## src/rtl/lsu_pkg.sv

```systemverilog
// lsu_pkg: shared definitions for the memory-stage load/store unit.
//   - funct3 encodings for the RV32I load/store sizes
//   - fault codes reported on FaultM
//   - FSM state encoding (also driven out on the debug state port)
package lsu_pkg;

    // Access size / sign encodings (funct3 of LB/LH/LW/LBU/LHU and SB/SH/SW)
    localparam logic [2:0] LS_B  = 3'b000;
    localparam logic [2:0] LS_H  = 3'b001;
    localparam logic [2:0] LS_W  = 3'b010;
    localparam logic [2:0] LS_BU = 3'b100;
    localparam logic [2:0] LS_HU = 3'b101;

    // Fault codes
    localparam logic [1:0] FAULT_NONE     = 2'b00;
    localparam logic [1:0] FAULT_MISALIGN = 2'b01;
    localparam logic [1:0] FAULT_TIMEOUT  = 2'b10;
    localparam logic [1:0] FAULT_ILLEGAL  = 2'b11;

    typedef enum logic [1:0] {
        LSU_IDLE = 2'd0,
        LSU_BUSY = 2'd1,
        LSU_DONE = 2'd2
    } lsu_state_t;

endpackage

```

## src/rtl/lsu_align.sv

```systemverilog
// lsu_align: purely combinational helpers for the load/store unit.
//   Request side (current M-stage access):
//     memRead, memWrite  in   access type
//     funct3             in   size/sign
//     addr               in   byte address
//     writeData          in   rs2 store data
//     checkFault         out  FAULT_NONE / FAULT_MISALIGN / FAULT_ILLEGAL
//     byteEn             out  byte enables (1111 for loads)
//     laneData           out  store data replicated into the addressed lanes
//   Response side (latched access):
//     loadFunct3         in   funct3 captured at issue
//     loadOffset         in   byte offset captured at issue
//     rawData            in   raw memory word
//     loadData           out  selected and extended load value
module lsu_align
    import lsu_pkg::*;
(
    input  logic        memRead,
    input  logic        memWrite,
    input  logic [2:0]  funct3,
    input  logic [31:0] addr,
    input  logic [31:0] writeData,
    output logic [1:0]  checkFault,
    output logic [3:0]  byteEn,
    output logic [31:0] laneData,
    input  logic [2:0]  loadFunct3,
    input  logic [1:0]  loadOffset,
    input  logic [31:0] rawData,
    output logic [31:0] loadData
);

    logic        illegal;
    logic        misaligned;
    logic [31:0] shifted;

    // Legality and alignment. Illegal takes priority over misaligned because
    // an illegal funct3 has no meaningful alignment rule.
    always_comb begin
        illegal    = 1'b0;
        misaligned = 1'b0;
        if (memRead && memWrite) begin
            illegal = 1'b1;
        end else if (memRead) begin
            illegal = (funct3 == 3'b011) || (funct3 == 3'b110) || (funct3 == 3'b111);
        end else if (memWrite) begin
            illegal = !((funct3 == LS_B) || (funct3 == LS_H) || (funct3 == LS_W));
        end

        case (funct3)
            LS_H, LS_HU: misaligned = addr[0];
            LS_W:        misaligned = (addr[1:0] != 2'b00);
            default:     misaligned = 1'b0;
        endcase

        checkFault = FAULT_NONE;
        if (memRead || memWrite) begin
            if (illegal) begin
                checkFault = FAULT_ILLEGAL;
            end else if (misaligned) begin
                checkFault = FAULT_MISALIGN;
            end
        end
    end

    // Store lane steering. Data is replicated across the word so the byte
    // enables alone select which lanes memory actually writes.
    always_comb begin
        byteEn   = 4'b1111;
        laneData = 32'h0;
        if (memWrite) begin
            case (funct3)
                LS_B: begin
                    byteEn   = 4'b0001 << addr[1:0];
                    laneData = {4{writeData[7:0]}};
                end
                LS_H: begin
                    byteEn   = addr[1] ? 4'b1100 : 4'b0011;
                    laneData = {2{writeData[15:0]}};
                end
                default: begin
                    byteEn   = 4'b1111;
                    laneData = writeData;
                end
            endcase
        end
    end

    // Load extraction: shift the addressed byte/halfword down to bit 0,
    // then extend according to the latched funct3.
    assign shifted = rawData >> {loadOffset, 3'b000};

    always_comb begin
        case (loadFunct3)
            LS_B:    loadData = {{24{shifted[7]}}, shifted[7:0]};
            LS_H:    loadData = {{16{shifted[15]}}, shifted[15:0]};
            LS_BU:   loadData = {24'h0, shifted[7:0]};
            LS_HU:   loadData = {16'h0, shifted[15:0]};
            default: loadData = rawData;
        endcase
    end

endmodule

```

## src/rtl/load_store_unit.sv

```systemverilog
// load_store_unit: M-stage load/store unit between the pipelined datapath and
// data memory.
//
// Ports:
//   clk, reset       pipeline clock, synchronous active-high reset
//   MemReadM         M-stage load request
//   MemWriteM        M-stage store request
//   Funct3M          access size/sign
//   AddrM            byte address
//   WriteDataM       store data (rs2)
//   LoadDataM        extended load data (registered)
//   StallLSU         holds F..M stages while an access is in flight (combinational)
//   FaultM           00 none, 01 misaligned, 10 bus timeout, 11 illegal
//   mem_req/we/addr/wdata/be   registered memory request
//   mem_ready        memory completes the access this cycle
//   mem_rdata        raw read word, valid with mem_ready
//   lsuState         FSM state, for debug/observation
//
// Memory handshake: mem_req is the request valid and mem_ready is the
// completion. mem_req rises on the edge leaving IDLE and stays high, with
// mem_we/addr/wdata/be stable, until the first cycle mem_ready is sampled
// high while BUSY (the access completes on that edge) or the timeout expires.
// mem_ready in any other state is ignored.
//
// TIMEOUT (2..255) is the number of BUSY cycles waited for mem_ready.
module load_store_unit
    import lsu_pkg::*;
#(
    parameter int TIMEOUT = 16
) (
    input  logic        clk,
    input  logic        reset,
    input  logic        MemReadM,
    input  logic        MemWriteM,
    input  logic [2:0]  Funct3M,
    input  logic [31:0] AddrM,
    input  logic [31:0] WriteDataM,
    output logic [31:0] LoadDataM,
    output logic        StallLSU,
    output logic [1:0]  FaultM,
    output logic        mem_req,
    output logic        mem_we,
    output logic [31:0] mem_addr,
    output logic [31:0] mem_wdata,
    output logic [3:0]  mem_be,
    input  logic        mem_ready,
    input  logic [31:0] mem_rdata,
    output lsu_state_t  lsuState
);

    lsu_state_t  state;
    lsu_state_t  nextState;

    logic [1:0]  checkFault;
    logic [3:0]  byteEn;
    logic [31:0] laneData;
    logic [31:0] loadData;

    logic [1:0]  offsetQ;
    logic [2:0]  funct3Q;
    logic [7:0]  countQ;
    logic [1:0]  faultQ;

    logic        reqValid;
    logic        accept;
    logic        timeoutHit;

    lsu_align u_align (
        .memRead    (MemReadM),
        .memWrite   (MemWriteM),
        .funct3     (Funct3M),
        .addr       (AddrM),
        .writeData  (WriteDataM),
        .checkFault (checkFault),
        .byteEn     (byteEn),
        .laneData   (laneData),
        .loadFunct3 (funct3Q),
        .loadOffset (offsetQ),
        .rawData    (mem_rdata),
        .loadData   (loadData)
    );

    assign reqValid   = MemReadM || MemWriteM;
    assign accept     = (state == LSU_IDLE) && reqValid && (checkFault == FAULT_NONE);
    assign timeoutHit = (countQ == 8'(TIMEOUT - 1));
    assign lsuState   = state;

    always_ff @(posedge clk) begin
        if (reset) begin
            state <= LSU_IDLE;
        end else begin
            state <= nextState;
        end
    end

    // Next state, stall and fault output. Misaligned/illegal faults are
    // reported straight from the IDLE check; the timeout fault is the
    // recorded code shown during DONE.
    always_comb begin
        nextState = state;
        StallLSU  = 1'b0;
        FaultM    = FAULT_NONE;
        case (state)
            LSU_IDLE: begin
                FaultM = checkFault;
                if (accept) begin
                    StallLSU  = 1'b1;
                    nextState = LSU_BUSY;
                end
            end
            LSU_BUSY: begin
                StallLSU = 1'b1;
                if (mem_ready || timeoutHit) begin
                    nextState = LSU_DONE;
                end
            end
            LSU_DONE: begin
                // The instruction advances this cycle; its request is still
                // visible but must not be issued again.
                FaultM    = faultQ;
                nextState = LSU_IDLE;
            end
            default: nextState = LSU_IDLE;
        endcase
    end

    // Request latches, timeout counter and load result.
    always_ff @(posedge clk) begin
        if (reset) begin
            mem_req   <= 1'b0;
            mem_we    <= 1'b0;
            mem_addr  <= 32'h0;
            mem_wdata <= 32'h0;
            mem_be    <= 4'h0;
            offsetQ   <= 2'b00;
            funct3Q   <= 3'b000;
            countQ    <= 8'h0;
            faultQ    <= FAULT_NONE;
            LoadDataM <= 32'h0;
        end else begin
            case (state)
                LSU_IDLE: begin
                    if (accept) begin
                        mem_req   <= 1'b1;
                        mem_we    <= MemWriteM;
                        mem_addr  <= {AddrM[31:2], 2'b00};
                        mem_wdata <= laneData;
                        mem_be    <= byteEn;
                        offsetQ   <= AddrM[1:0];
                        funct3Q   <= Funct3M;
                        countQ    <= 8'h0;
                        faultQ    <= FAULT_NONE;
                    end
                end
                LSU_BUSY: begin
                    if (mem_ready) begin
                        mem_req <= 1'b0;
                        if (!mem_we) begin
                            LoadDataM <= loadData;
                        end
                    end else if (timeoutHit) begin
                        mem_req   <= 1'b0;
                        LoadDataM <= 32'h0;
                        faultQ    <= FAULT_TIMEOUT;
                    end else begin
                        countQ <= countQ + 8'h1;
                    end
                end
                default: ;
            endcase
        end
    end

endmodule

```

## config.mk

```make
export PLATFORM = ihp-sg13g2
export DESIGN_NAME = load_store_unit
export DESIGN_NICKNAME = d
export VERILOG_FILES = /design/src/rtl/lsu_pkg.sv /design/src/rtl/lsu_align.sv /design/src/rtl/load_store_unit.sv
export SDC_FILE = /design/constraint.sdc
export NUM_CORES = 1
export LEC_CHECK = 0
export CAP_MARGIN = 20
export CORE_ASPECT_RATIO = 0.6
export CORE_MARGIN = 20
export CORE_UTILIZATION = 45
export CTS_CLUSTER_SIZE = 7
export DETAILED_ROUTE_END_ITERATION = 16
export DONT_BUFFER_PORTS = 1
export GPL_TIMING_DRIVEN = 1
export SYNTH_ARGS = -nofsm -noshare
export SYNTH_HDL_FRONTEND = slang
export SYNTH_SLANG_ARGS = --single-unit
```

## constraint.sdc

```tcl
create_clock -name clk -period 1.55 [get_ports clk]
set_input_delay 0.31 -clock clk [delete_from_list [all_inputs] [get_ports clk]]
set_output_delay 0.31 -clock clk [all_outputs]
set_load 0.005 [all_outputs]
```

## ihp-sg13g2_excerpts/config.mk

```make
# From ihp-sg13g2/config.mk (excerpt)
# A value set with ?= is a default, which the design's own settings replace.
export DONT_USE_CELLS += \
sg13g2_lgcp_1 \
sg13g2_sighold \
sg13g2_slgcp_1 \
sg13g2_dfrbp_2
export IO_PLACER_V ?= Metal2
export IO_PLACER_H ?= Metal3
export CORE_MARGIN ?= 17.5
export PLACE_DENSITY ?= 0.65
export MIN_ROUTING_LAYER    ?= Metal2
export MAX_ROUTING_LAYER    ?= Metal5
```

## ihp-sg13g2_excerpts/tech.lef

```lef
# From ihp-sg13g2/lef/sg13g2_tech.lef (excerpt)
LAYER Metal1
  TYPE ROUTING ;
  DIRECTION HORIZONTAL ;
  PITCH 0.42 ;
  WIDTH 0.16 ;
END Metal1
LAYER Metal2
  TYPE ROUTING ;
  DIRECTION VERTICAL ;
  PITCH 0.48 ;
  WIDTH 0.20 ;
END Metal2
LAYER Metal3
  TYPE ROUTING ;
  DIRECTION HORIZONTAL ;
  PITCH 0.42 ;
  WIDTH 0.20 ;
END Metal3
LAYER Metal4
  TYPE ROUTING ;
  DIRECTION VERTICAL ;
  PITCH 0.48 ;
  WIDTH 0.20 ;
END Metal4
LAYER Metal5
  TYPE ROUTING ;
  DIRECTION HORIZONTAL ;
  PITCH 0.42 ;
  WIDTH 0.20 ;
END Metal5
# From ihp-sg13g2/lef/sg13g2_stdcell.lef (excerpt)
SITE CoreSite
  CLASS CORE ;
  SIZE 0.48 BY 3.78 ;
END CoreSite
```

## ihp-sg13g2_excerpts/setRC.tcl

```tcl
# From ihp-sg13g2/setRC.tcl (excerpt)
# Resistance in kohm and capacitance in pF, per um of wire. Final timing uses extracted values instead.
set_layer_rc -layer Metal2 -resistance 2.53519E-03 -capacitance 1.69121E-04
set_layer_rc -layer Metal3 -resistance 1.54329E-03 -capacitance 1.82832E-04
set_layer_rc -layer Metal4 -resistance 6.31424E-04 -capacitance 1.66454E-04
set_layer_rc -layer Metal5 -resistance 6.84051E-04 -capacitance 8.57431E-05
set_wire_rc -signal -resistance 2.07259E-03 -capacitance 1.73072E-04
set_wire_rc -clock -resistance 2.48603E-03 -capacitance 1.44812E-04
```

## ihp-sg13g2_excerpts/cells.lib

```liberty
/* Excerpt of the cell library that the flow read, with its values unchanged. Cells: for some kinds
   of gate, the type with the most instances after synthesis (run 1). It also covers part of the
   worst setup path after layout (run 1). Some of that path's arcs have their delay table, with only
   the index points near the path's slews and loads. Of an arc's conditions, only those that set its
   delay on the path are kept. Everything else is left out. */
/* ihp-sg13g2/lib/sg13g2_stdcell_typ_1p20V_25C.lib */
library (sg13g2_stdcell_typ_1p20V_25C) {
  delay_model : table_lookup;
  capacitive_load_unit (1,pf);
  leakage_power_unit : "1pW";
  time_unit : "1ns";
  voltage_unit : "1V";
  nom_temperature : 25;
  nom_voltage : 1.2;
  operating_conditions (sg13g2_stdcell_typ_1p20V_25C) {
    process : 1;
    temperature : 25;
    voltage : 1.2;
  }
  lu_table_template (TIMING_DELAY_7x7ds1) {
    variable_1 : input_net_transition;
    variable_2 : total_output_net_capacitance;
  }
  cell (sg13g2_a21oi_1) {
    area : 9.072;
    cell_leakage_power : 114.477;
    pin (Y) {
      direction : "output";
      function : "!((A1*A2)+B1)";
    }
    pin (A1) {
      direction : "input";
      capacitance : 0.00301392;
    }
    pin (A2) {
      direction : "input";
      capacitance : 0.00304949;
    }
    pin (B1) {
      direction : "input";
      capacitance : 0.00287829;
    }
  }
  cell (sg13g2_a21oi_2) {
    area : 14.5152;
    pin (Y) {
      direction : "output";
      function : "!((A1*A2)+B1)";
      timing () {
        related_pin : "A1";
        timing_sense : negative_unate;
        timing_type : combinational;
        cell_rise (TIMING_DELAY_7x7ds1) {
          index_1 ("0.0186, 0.0966");
          index_2 ("0.001, 0.0468");
          values ( \
            "0.0426892, 0.17852", \
            "0.0672979, 0.210893" \
          );
        }
      }
    }
    pin (A1) {
      direction : "input";
      capacitance : 0.00581304;
    }
    pin (A2) {
      direction : "input";
      capacitance : 0.00608028;
    }
    pin (B1) {
      direction : "input";
      capacitance : 0.00564011;
    }
  }
  cell (sg13g2_buf_8) {
    area : 23.5872;
    pin (X) {
      direction : "output";
      function : "A";
      timing () {
        related_pin : "A";
        timing_sense : positive_unate;
        timing_type : combinational;
        cell_fall (TIMING_DELAY_7x7ds1) {
          index_1 ("0.0186, 0.0966");
          index_2 ("0.001, 0.1872, 0.312");
          values ( \
            "0.0630408, 0.128584, 0.164302", \
            "0.100198, 0.166951, 0.202729" \
          );
        }
      }
    }
    pin (A) {
      direction : "input";
      capacitance : 0.00856578;
    }
  }
  cell (sg13g2_dfrbpq_1) {
    area : 48.9888;
    cell_leakage_power : 510.516;
    pin (Q) {
      direction : "output";
      function : "IQ";
    }
    pin (CLK) {
      direction : "input";
      capacitance : 0.00276968;
    }
    pin (D) {
      direction : "input";
      capacitance : 0.00141962;
    }
    pin (RESET_B) {
      direction : "input";
      capacitance : 0.00508666;
    }
    ff (IQ,IQN) {
      clear : "RESET_B'";
      clocked_on : "CLK";
      next_state : "D";
    }
  }
  cell (sg13g2_nand2_1) {
    area : 7.2576;
    cell_leakage_power : 81.2456;
    pin (Y) {
      direction : "output";
      function : "!(A*B)";
    }
    pin (A) {
      direction : "input";
      capacitance : 0.00288593;
    }
    pin (B) {
      direction : "input";
      capacitance : 0.00297812;
    }
  }
  cell (sg13g2_nor2_1) {
    area : 7.2576;
    cell_leakage_power : 82.9235;
    pin (Y) {
      direction : "output";
      function : "!(A+B)";
    }
    pin (A) {
      direction : "input";
      capacitance : 0.00304068;
    }
    pin (B) {
      direction : "input";
      capacitance : 0.00291906;
    }
  }
  cell (sg13g2_nor2_2) {
    area : 10.8864;
    pin (Y) {
      direction : "output";
      function : "!(A+B)";
      timing () {
        related_pin : "A";
        timing_sense : negative_unate;
        timing_type : combinational;
        cell_rise (TIMING_DELAY_7x7ds1) {
          index_1 ("0.0186, 0.0966");
          index_2 ("0.001, 0.0234");
          values ( \
            "0.0393946, 0.106203", \
            "0.0627281, 0.136898" \
          );
        }
      }
    }
    pin (A) {
      direction : "input";
      capacitance : 0.00580332;
    }
    pin (B) {
      direction : "input";
      capacitance : 0.00560432;
    }
  }
  cell (sg13g2_o21ai_1) {
    area : 9.072;
    pin (Y) {
      direction : "output";
      function : "!((A1+A2)*B1)";
      timing () {
        related_pin : "B1";
        timing_sense : negative_unate;
        timing_type : combinational;
        when : "(!A1 * A2)";
        cell_fall (TIMING_DELAY_7x7ds1) {
          index_1 ("0.0186, 0.0966, 0.174");
          index_2 ("0.001, 0.0234, 0.039");
          values ( \
            "0.0305325, 0.125421, 0.189685", \
            "0.0513187, 0.164905, 0.230136", \
            "0.0623565, 0.198658, 0.268314" \
          );
        }
      }
    }
    pin (A1) {
      direction : "input";
      capacitance : 0.00337155;
    }
    pin (A2) {
      direction : "input";
      capacitance : 0.0033406;
    }
    pin (B1) {
      direction : "input";
      capacitance : 0.00320963;
    }
  }
  cell (sg13g2_or4_1) {
    area : 14.5152;
    pin (X) {
      direction : "output";
      function : "(A+B+C+D)";
      timing () {
        related_pin : "A";
        timing_sense : positive_unate;
        timing_type : combinational;
        cell_fall (TIMING_DELAY_7x7ds1) {
          index_1 ("0.0186, 0.0966, 0.174");
          index_2 ("0.001, 0.0234");
          values ( \
            "0.186325, 0.273292", \
            "0.21251, 0.299456", \
            "0.231399, 0.318971" \
          );
        }
      }
    }
    pin (A) {
      direction : "input";
      capacitance : 0.00258785;
    }
    pin (B) {
      direction : "input";
      capacitance : 0.00249715;
    }
    pin (C) {
      direction : "input";
      capacitance : 0.00246439;
    }
    pin (D) {
      direction : "input";
      capacitance : 0.00238229;
    }
  }
}
```

* Use of the excerpt's cells after synthesis (run 1) *
instances and area
  cell type                      count  area (sq um)
  nand2_1                        148    1074.1
  dfrbpq_1                       116    5682.7
  a21oi_1                        99     898.1
  nor2_1                         41     297.6
  o21ai_1                        29     263.1
  buf_8                          16     377.4
  a21oi_2                        1      14.5
  or4_1                          1      14.5
  types not in the excerpt (25)  250    2656.7
  total                          701    11278.7

* Cell delays on the worst setup path of the routed design (run 1) *
Extracted parasitics: loads include the wires, and delays are computed at the effective capacitance, not at the whole load.

start of the path
  kind = register to output
  clock arrival at the launching flip-flop = 0.3622 ns

arcs
  cell type  timing arc  edge in and out  wire delay to the input (ns)  input slew (ns)  load (pF)  arc delay (ns)  arrival at the output (ns)
  dfrbpq_1   CLK -> Q    rise -> fall     0.0000                        0.0224           0.0182     0.1980          0.5602
  nor2_2     A -> Y      fall -> rise     0.0003                        0.0636           0.0082     0.0756          0.6362
  o21ai_1    B1 -> Y     rise -> fall     0.0001                        0.0555           0.0113     0.0882          0.7246
  or4_1      A -> X      fall -> fall     0.0001                        0.0811           0.0136     0.2560          0.9806
  buf_8      A -> X      fall -> fall     0.0002                        0.0759           0.0251     0.0988          1.0796
  a21oi_2    A1 -> Y     fall -> rise     0.0006                        0.0264           0.0176     0.0946          1.1748

at the end point
  data arrival time = 1.1752 ns
  required time = 1.2400 ns
  path slack = 0.0648 ns

==> parameters.txt, run 1 <==
Parameter                              Value

GRT
  Routing usage on Metal4 ... 0.002558
  Via count of the first global-routing pass ... 5,372
  Metal3 GRT Util ... 0.1608
  Largest net degree at the start of global routing ... 79
  Initial antenna violation count ... 0
  GRT Metal2 Usage ... 0.2227
  Total routing usage reported by global routing ... 0.09489
  Global-route wire length before repair ... 41,560 um
  Grt ovf ... 0
  Most Crowded Layer GR ... Metal2

Setup path
  Kind of start point of the critical path ... flip-flop
  Type of the worst setup path ... reg2out
  Launch point of the worst reg-to-reg path ... lsuState[0]
  Req. time, crit path ... 1.24 ns
  CP arrival ... 1.18 ns
  Highest net fanout along the worst path ... 5
  Worst setup path start ... lsuState[0]
  Endpoint type of the worst setup path ... output port

Detailed routing
  Number of vias in the routed layout ... 5,462
  DRC violation count after routing ... 0
  Count of antenna-violating nets left after detailed routing ... 0
  Detailed router's first-iteration violation count ... 247
  Total length of routed wires ... 28,820 um
  Via count normalized by instance count ... 6.193
  Average wire length per cell after detail routing ... 32.68 um
  Drt first pass iters ... 5

Layout
  Number of diodes added for antenna fixing ... 0
  Number of fill cells ... 1,304
  Net count reported at finish ... 976
  Share of layout cells above drive strength 1 ... 0.07823
  Final Core Density ... 0.5606
  Area growth from synthesis to final layout ... 18.80%

Synth
  Synth Cell Area ... 11,280 sq um
  Flip-flop and latch count after synthesis ... 116
  Yosys Warn Count ... 1
  Count of unique library cells instantiated by Yosys ... 33
  Part of the Yosys area used for sequential elements ... 0.5038
  Cell count after synthesis ... 701
  Avg Cell Area, Syn ... 16.09 sq um

Floorplanning
  Boundary Pins ... 211
  Effective utilization at floorplan ... 0.4719
  Die H ... 162.6 um
  Horizontal die dimension ... 244.4 um
  Core region area ... 23,900 sq um
  Site Rows ... 31
  Number of tap cells added at floorplan ... 0
  Die area ... 39,750 sq um

Clocking
  Clock transition at path regs ... 0.02 ns
  H-tree Lvls ... 5
  Sinks on Clock Net ... 116
  TritonCTS clock tree ... built
  Library cell used as clock root buffer ... sg13g2_buf_8
  Bufs on Longest Clock Path ... 3
  Hold-fix buffers, CTS ... 0
  Number of buffers added by the clock tree synthesis step ... 49
  Skew-Pair Late Insertion Delay ... 0.36 ns

STA
  Pins over their fanout limit ... 1
  Unrepaired setup endpoints after global routing ... false
  Ratio of final minimum period to clock period ... 0.9582
  Setup-failing EPs final ... 0
  Timing-limited maximum frequency ... 0.6733 GHz
  Slew of the pin with the lowest slew margin ... 0.3334 ns
  Final Hold Viols ... 0
  Worst hold slack ... 0.01185 ns
  Remaining max-slew budget at the tightest pin ... 0.8671
  Pins Over Slew Limit ... 0
  Crit path time final ... 1.485 ns
  Worst setup skew after layout ... 0.004387 ns
  Setup TNS after final layout ... 0 ns

Hold path
  Startpoint of the tightest hold check path ... reset
  Type of the most critical hold path ... in2reg

Job
  Number of maximum-capacitance constraint violations ... 0

Power and ir drop
  Total power after layout ... 9.236 mW
  Standby leakage power ... 734.9 nW
  Worst-case vdd ir drop ... 16.74 mV
  Areal power density over the cells ... 689.2 nW/um^2

Placement
  Number of input and output port buffers inserted ... 0
  Placed wire-length estimate ... 22,840 um
  Final GP Congestion ... 0.5580

Status
  Violations in the final reports ... max-fanout violations
  Result of the run ... finished, violations left
## through the flow
stage,instances,area [sq um],setup WS [ns]
global route,882,13400,0.001737
CTS,878,13370,0.003849
detailed placement,817,11790,0.04852
finish,882,13400,0.06476
floorplan,817,12120,0.1997
global placement,817,11790,0.1291
## Yosys cell counts
master             n  area share
sg13g2_a21o_1      9       0.010
sg13g2_a21oi_1    99       0.080
sg13g2_a21oi_2     1      0.0013
sg13g2_a221oi_1    3      0.0039
sg13g2_a22oi_1    38       0.037
sg13g2_and2_1     13       0.010
sg13g2_and3_1      3      0.0034
sg13g2_and4_1      1      0.0013
sg13g2_buf_1      28       0.018
sg13g2_buf_16      2      0.0080
sg13g2_buf_2      10      0.0080
sg13g2_buf_4       9       0.012
sg13g2_buf_8      16       0.033
sg13g2_dfrbpq_1  116        0.50
sg13g2_inv_1       9      0.0043
sg13g2_mux2_1     18       0.029
sg13g2_mux4_1      1      0.0034
sg13g2_nand2_1   148       0.095
sg13g2_nand2b_1   14       0.011
sg13g2_nand3_1    53       0.043
sg13g2_nand4_1     3      0.0029
sg13g2_nor2_1     41       0.026
sg13g2_nor2b_1    17       0.014
sg13g2_nor3_1      9      0.0072
sg13g2_nor3_2      1      0.0014
sg13g2_nor4_1      4      0.0039
sg13g2_o21ai_1    29       0.023
sg13g2_or2_1       1     0.00080
sg13g2_or3_1       1      0.0011
sg13g2_or4_1       1      0.0013
sg13g2_tiehi       1     0.00064
sg13g2_tielo       1     0.00064
sg13g2_xor2_1      1      0.0013
## worst paths after layout
kind	end	slack [ns]	cells after the start
setup / recovery	StallLSU	0.06	5
hold / removal	countQ[2]	0.01	1
setup reg to reg	LoadDataM[24]	0.12	7
hold reg to reg	LoadDataM[4]	0.30	2
## cell families (layout without fill, tap and decap cells)
family / count (synthesis) / after routing / share of synthesized area
buffers and inverters: 74 / 139 / 0.08349
DFF: 116 / 116 / 0.5038
muxes: 19 / 19 / 0.03233
xor gates and xnor gates: 1 / 1 / 0.001287
and+or+nand+nor: 310 / 310 / 0.2230
other: 2 / 118 / 0.001287
AOI/OAI and AO/OA: 179 / 179 / 0.1548
## per-layer routing
layer,vias up,wire length [um]
Metal1,2726,-
Metal2,2557,14490
Metal3,179,13380
Metal4,0,951
Metal5,-,0
## area by class of cell
type	count	area, sq um	area share
timing repair buffer	69	591.5	0.04414
tie	118	856.4	0.06390
clock inverter	12	65.32	0.004874
multi-input combinational	509	4650	0.3470
sequential	116	5685	0.4242
inverter	9	48.99	0.003656
clock buffer	49	1504	0.1122
## repair_timing
| action | in CTS | in global routing |
|---|---|---|
| setup buffers | 0 | 4 |
| endpoints found under the setup margin | 1 | 1 |
| pin swaps | 1 | 3 |
| gates resized for setup | 1 | 2 |
## flip-flops by register name, indices dropped and copies added (netlist names)
register,cells
LoadDataM,32
countQ,8
faultQ,1
funct3Q,3
lsuState,2
mem_addr,30
mem_be,4
mem_req,1
mem_wdata,32
mem_we,1
offsetQ,2
## placed cells by master, fill, tap and decap left out, types with 17 or more instances in the layout
cell type / synthesis / final
sg13g2_a22oi_1: 38 / 38
sg13g2_tiehi: 1 / 116
sg13g2_nand3_1: 53 / 53
sg13g2_o21ai_1: 29 / 29
sg13g2_buf_1: 28 / 54
sg13g2_mux2_1: 18 / 18
sg13g2_inv_1: 9 / 21
sg13g2_a21oi_1: 99 / 98
sg13g2_nor2_1: 41 / 40
sg13g2_nor2b_1: 17 / 17
sg13g2_dfrbpq_1: 116 / 115
sg13g2_buf_8: 16 / 37
sg13g2_nand2_1: 148 / 148
## where the power goes
group | switching, mW | internal [mW] | total [mW]
Combinational | 0.333 | 0.212 | 0.545
Sequential | 0.0965 | 4.27 | 4.37
Clock | 1.25 | 3.08 | 4.32
## critical path: stages (launching register included)
cell and delay, ns:
sg13g2_dfrbpq_1 0.20, sg13g2_nor2_2 0.08, sg13g2_o21ai_1 0.09, sg13g2_or4_1 0.26, sg13g2_buf_8 0.10, sg13g2_a21oi_2 0.09
(Power assumes the default switching activity.)
==> run 2, diff against run 1 <==
PLACE_DENSITY_LB_ADDON = 0.25   (was default)
==> run 2 against run 1 <==
Compared with the run above: the flow still finishes with violations (max-fanout violations); first-iteration DRC count is 34% higher; non-clock buffer count is 1 lower; largest power group unchanged; routed wire length is 1.3% higher; largest cell class unchanged; sequential share of layout area fell by 0.061 points; critical path depth is the same; final cell count down 0.11%; sequential power about the same.
==> parameters.txt, run 2 (synthesized netlist as in run 1, its figures left out) <==
Parameter                              Value

GRT
  Global-route wire length before repair ... 43,330 um
  Total routing usage reported by global routing ... 0.09815
  Grt ovf ... 0
  Via count of the first global-routing pass ... 5,489
  Initial antenna violation count ... 0
  Largest net degree at the start of global routing ... 79

Setup path
  Critical path's slowest cell ... sg13g2_or4_1
  Endpoint type of the worst setup path ... output port
  Cell Chain, Critical Path ... nor2_2 > o21ai_1 > or4_1 > buf_8 > a21oi_2
  CP peak stage delay ... 0.25 ns
  Highest net fanout along the worst path ... 6
  Kind of start point of the critical path ... flip-flop
  Type of the worst setup path ... reg2out
  CP arrival ... 1.17 ns
  Req. time, crit path ... 1.24 ns

Clocking
  Library cell used as clock root buffer ... sg13g2_buf_8
  Hold-fix buffers, CTS ... 0
  Sinks on Clock Net ... 116
  Skew-Pair Late Insertion Delay ... 0.36 ns
  Clock transition at path regs ... 0.02 ns
  TritonCTS clock tree ... built
  H-tree Lvls ... 5
  Number of buffers added by the clock tree synthesis step ... 49
  Bufs on Longest Clock Path ... 3

Power and ir drop
  Worst-case vdd ir drop ... 14.72 mV
  Total power after layout ... 9.221 mW
  Standby leakage power ... 730.6 nW
  Areal power density over the cells ... 686.9 nW/um^2

Detailed routing
  Number of vias in the routed layout ... 5,496
  Count of antenna-violating nets left after detailed routing ... 0
  DRC violation count after routing ... 0
  Average wire length per cell after detail routing ... 33.15 um
  Detailed router's first-iteration violation count ... 331
  Total length of routed wires ... 29,210 um
  Drt first pass iters ... 4
  Via count normalized by instance count ... 6.238

Floorplanning
  Number of tap cells added at floorplan ... 0
  Site Rows ... 31
  Boundary Pins ... 211
  Die H ... 162.6 um
  Effective utilization at floorplan ... 0.4719
  Die area ... 39,750 sq um
  Horizontal die dimension ... 244.4 um
  Core region area ... 23,900 sq um

Layout
  Most used cells in the layout excluding fill and tap cells ... 148 x sg13g2_nand2_1, 116 x sg13g2_tiehi, 114 x sg13g2_dfrbpq_1
  Share of layout cells above drive strength 1 ... 0.08173
  Number of fill cells ... 1,313
  Leading cell type in the layout, fill and taps excluded ... sg13g2_nand2_1
  Net count reported at finish ... 975
  Area growth from synthesis to final layout ... 19.01%
  Largest registers in the final layout ... LoadDataM x32, mem_wdata x32, mem_addr x30
  Number of diodes added for antenna fixing ... 0
  Final Core Density ... 0.5616

STA
  Setup-failing EPs final ... 0
  Worst hold slack ... 0.02857 ns
  Worst setup skew after layout ... 0.006138 ns
  Unrepaired setup endpoints after global routing ... true
  Remaining max-slew budget at the tightest pin ... 0.8868
  Ratio of final minimum period to clock period ... 0.9546
  Crit path time final ... 1.480 ns
  Final Hold Viols ... 0
  Slew of the pin with the lowest slew margin ... 0.2838 ns
  Pins over their fanout limit ... 1
  Final Worst Setup Slack ... 0.07033 ns
  Pins Over Slew Limit ... 0
  Timing-limited maximum frequency ... 0.6758 GHz

Status
  Violations in the final reports ... max-fanout violations
  Result of the run ... finished, violations left

Job
  Number of maximum-capacitance constraint violations ... 0

Placement
  Worst slack after detailed placement ... 0.09752 ns
  Placed wire-length estimate ... 23,120 um
  Final GP Congestion ... 0.5378
  Number of input and output port buffers inserted ... 0

Hold path
  Type of the most critical hold path ... in2reg
-- run 2: changes by cell type in the layout (fill, tap and decap cells not counted), sizes merged --
cell | previous run | this run
buf | 118 | 117
-- run 2: per-layer routing --
metal   track usage  vias to the layer above  share of wire  wire length (um)
Metal5            0                        -        0.00045                13
Metal1            -                     2733              -                 -
Metal4     0.001779                        4          0.033               951
Metal3       0.1560                      182           0.44             12800
Metal2       0.2444                     2577           0.53             15440
-- run 2: worst paths after layout --
check	start	end	slack (ns)	cells after the start
worst max-delay path	lsuState[1]	StallLSU	0.07	5
worst min-delay path	reset	countQ[3]	0.03	1
worst max register to register	lsuState[1]	mem_addr[27]	0.12	9
worst min register to register	faultQ[1]	faultQ[1]	0.30	2
-- run 2: final cells by class --
| type | instances | area, sq um | share of cell area |
|---|---|---|---|
| Sequential cell | 116 | 5686 | 0.4236 |
| Multi-Input combinational cell | 509 | 4650 | 0.3464 |
| Clock buffer | 49 | 1504 | 0.1120 |
| Tie cell | 118 | 856.4 | 0.06379 |
| Timing Repair Buffer | 68 | 613.3 | 0.04568 |
| Clock inverter | 12 | 65.32 | 0.004866 |
| Inverter | 9 | 48.99 | 0.003649 |
-- run 2: power breakdown --
group	total, mW	internal, mW	switching [mW]
clock	4.29	3.07	1.22
combinational	0.556	0.218	0.338
sequential	4.37	4.27	0.0989
total	9.22	7.56	1.66
-- run 2: per-stage QoR --
stage	cells	setup TNS [ns]	instance area, sq um
3_5_place_dp	814	0	11800
6_report	881	0	13420
3_3_place_gp	814	0	11800
5_1_grt	881	-0.03147	13420
4_1_cts	877	0	13390
2_1_floorplan	817	0	12120
-- run 2: critical path: cells and delay by family (launching register included) --
family,cells,cell delay (ns)
simple gates,2,0.33
flops,1,0.20
compound gates,2,0.17
buf+inv,1,0.10
-- run 2: timing repair --
action,in CTS,in global routing
pin swaps,1,3
cloned,0,0
setup buffers,2,4
gates resized for setup,2,2
hold endpoints to repair,0,0
setup endpoints to repair,1,12
==> run 3, diff against run 2 <==
CAP_MARGIN = default   (was 20)
HOLD_SLACK_MARGIN = 0.03   (was default)
==> run 3 against run 2 <==
Compared with the run above: the run still ends with max-fanout violations unresolved; sequential power hardly changed; global-route usage hardly changed; setup slack better by 0.0085 ns; first-iteration DRC count is 4.2% lower; utilization is 0.75 points higher; count of clock-buffer cells in the layout stayed put; sequential share of layout area is 0.56 points lower; combinational power is 3% higher; flip-flop and latch count stayed put; critical endpoint unchanged; largest cell class unchanged.
==> parameters.txt, run 3 (synthesized netlist as in run 1, its figures left out) <==
Parameter                              Value

Status
  Result of the run ... finished, violations left
  Violations in the final reports ... max-fanout violations

Job
  Number of maximum-capacitance constraint violations ... 0

GRT
  Via count of the first global-routing pass ... 5,554
  Global-route wire length before repair ... 43,660 um
  Largest net degree at the start of global routing ... 79
  Initial antenna violation count ... 0
  Total routing usage reported by global routing ... 0.09864
  Grt ovf ... 0

STA
  Pins Over Slew Limit ... 0
  Slew of the pin with the lowest slew margin ... 0.2802 ns
  Timing-limited maximum frequency ... 0.6797 GHz
  Worst hold slack ... 0.02256 ns
  Final Hold Viols ... 0
  Ratio of final minimum period to clock period ... 0.9491
  Setup-failing EPs final ... 0
  Worst setup skew after layout ... 0.005893 ns
  Crit path time final ... 1.471 ns
  Unrepaired setup endpoints after global routing ... true
  Pins over their fanout limit ... 1
  Remaining max-slew budget at the tightest pin ... 0.8882

Layout
  Largest registers in the final layout ... LoadDataM x32, mem_wdata x32, mem_addr x30
  Number of fill cells ... 1,299
  Leading cell type in the layout, fill and taps excluded ... sg13g2_nand2_1
  Share of layout cells above drive strength 1 ... 0.08072
  Area growth from synthesis to final layout ... 20.61%
  Net count reported at finish ... 986
  Number of diodes added for antenna fixing ... 0
  Most used cells in the layout excluding fill and tap cells ... 148 x sg13g2_nand2_1, 116 x sg13g2_tiehi, 114 x sg13g2_dfrbpq_1

Power and ir drop
  Areal power density over the cells ... 679.1 nW/um^2
  Total power after layout ... 9.238 mW
  Sequential Power Share ... 0.473
  Total net switching power ... 1.658 mW
  Worst-case vdd ir drop ... 22.90 mV
  Fraction of power consumed by combinational cells ... 0.062
  Standby leakage power ... 723.5 nW
  Share of total power in the clock network ... 0.465
  Switching portion of total power ... 0.1794
  Internal portion of total power ... 7.580 mW

Detailed routing
  Drt first pass iters ... 4
  Detailed router's first-iteration violation count ... 317
  Count of antenna-violating nets left after detailed routing ... 0
  Number of vias in the routed layout ... 5,531
  Via count normalized by instance count ... 6.201
  Total length of routed wires ... 29,370 um
  DRC violation count after routing ... 0
  Average wire length per cell after detail routing ... 32.92 um

Setup path
  Depth of the worst register-to-register path ... 9
  Worst setup path start ... lsuState[1]
  Kind of start point of the critical path ... flip-flop
  Launch point of the worst reg-to-reg path ... lsuState[1]
  Endpoint type of the worst setup path ... output port
  CP arrival ... 1.16 ns
  Type of the worst setup path ... reg2out
  Slack of the worst reg-to-reg path ... 0.13 ns
  Critical path capture point ... StallLSU
  Highest net fanout along the worst path ... 6
  Crit Reg-Reg Endpoint ... mem_addr[27]
  Req. time, crit path ... 1.24 ns

Floorplanning
  Die H ... 162.6 um
  Boundary Pins ... 211
  Number of tap cells added at floorplan ... 0
  Effective utilization at floorplan ... 0.4719
  Horizontal die dimension ... 244.4 um
  Site Rows ... 31
  Core region area ... 23,900 sq um
  Die area ... 39,750 sq um

Clocking
  Clock transition at path regs ... 0.02 ns
  TritonCTS clock tree ... built
  Number of buffers added by the clock tree synthesis step ... 49
  Skew-Pair Late Insertion Delay ... 0.36 ns
  H-tree Lvls ... 5
  Library cell used as clock root buffer ... sg13g2_buf_8
  Sinks on Clock Net ... 116
  Bufs on Longest Clock Path ... 3

Placement
  Placed wire-length estimate ... 23,120 um
  Final GP Congestion ... 0.5378
  Number of input and output port buffers inserted ... 0

Hold path
  Type of the most critical hold path ... in2reg
## run 3: per-stage QoR
step	cells	setup WS (ns)	util	TNS, ns	instance area, sq um
after floorplan	817	0.1997	-	0	12120
after global placement	814	0.1466	0.4936	0	11800
after detailed placement	814	0.09752	0.4936	0	11800
after CTS	887	0.03100	0.5671	0	13560
after global routing	892	-0.03147	0.5691	-0.03147	13600
final	892	0.07883	0.5691	0	13600
## run 3: cell type report
cell class | instances | area, sq um | area share
clock inverters | 12 | 65.32 | 0.004801
multi-input cells | 509 | 4650 | 0.3418
tie cells | 118 | 856.4 | 0.06295
inverters | 9 | 48.99 | 0.003601
repair buffers | 79 | 792.9 | 0.05828
flip-flops and latches | 116 | 5686 | 0.4180
clock buffers | 49 | 1504 | 0.1106
## run 3: critical path: stages, from the launching register on
cell	delay, ns
sg13g2_dfrbpq_2	0.20
sg13g2_nor2_2	0.07
sg13g2_o21ai_1	0.08
sg13g2_or4_1	0.25
sg13g2_buf_8	0.10
sg13g2_a21oi_2	0.09
## run 3: worst min-delay path by stage
stage                      start           end  slack [ns]  cells past startpoint
floorplan           LoadDataM[1]  LoadDataM[1]        0.27                      2
global placement       faultQ[1]     faultQ[1]        0.28                      2
detailed placement     faultQ[1]     faultQ[1]        0.29                      2
CTS                    AddrM[25]  mem_addr[25]        0.03                      2
global route           AddrM[28]  mem_addr[28]        0.04                      2
finish                     reset     countQ[0]        0.02                      1
## run 3: power groups by stage
stage | Combinational [mW] | Sequential [mW] | Clock [mW]
after global placement | 0.512 | 4.40 | 0
after CTS | 0.554 | 4.38 | 4.33
after floorplan | 0.518 | 4.35 | 0
after global routing | 0.643 | 4.39 | 4.49
final | 0.575 | 4.37 | 4.29
after detailed placement | 0.529 | 4.41 | 0
## run 3: timing repair
| action | in CTS | in global routing |
|---|---|---|
| endpoints found under the setup margin | 1 | 12 |
| pin swaps | 1 | 3 |
| setup buffers | 2 | 4 |
| hold endpoints to repair | 10 | 1 |
| resized for setup | 2 | 2 |
| hold buffers | 10 | 1 |
## run 3: routing by layer
metal   global-route usage  wire, um  vias up
Metal2              0.2455     15400     2605
Metal4            0.001779      1035        0
Metal1                   -         -     2754
Metal3              0.1569     12930      172
Metal5                   0         0        -
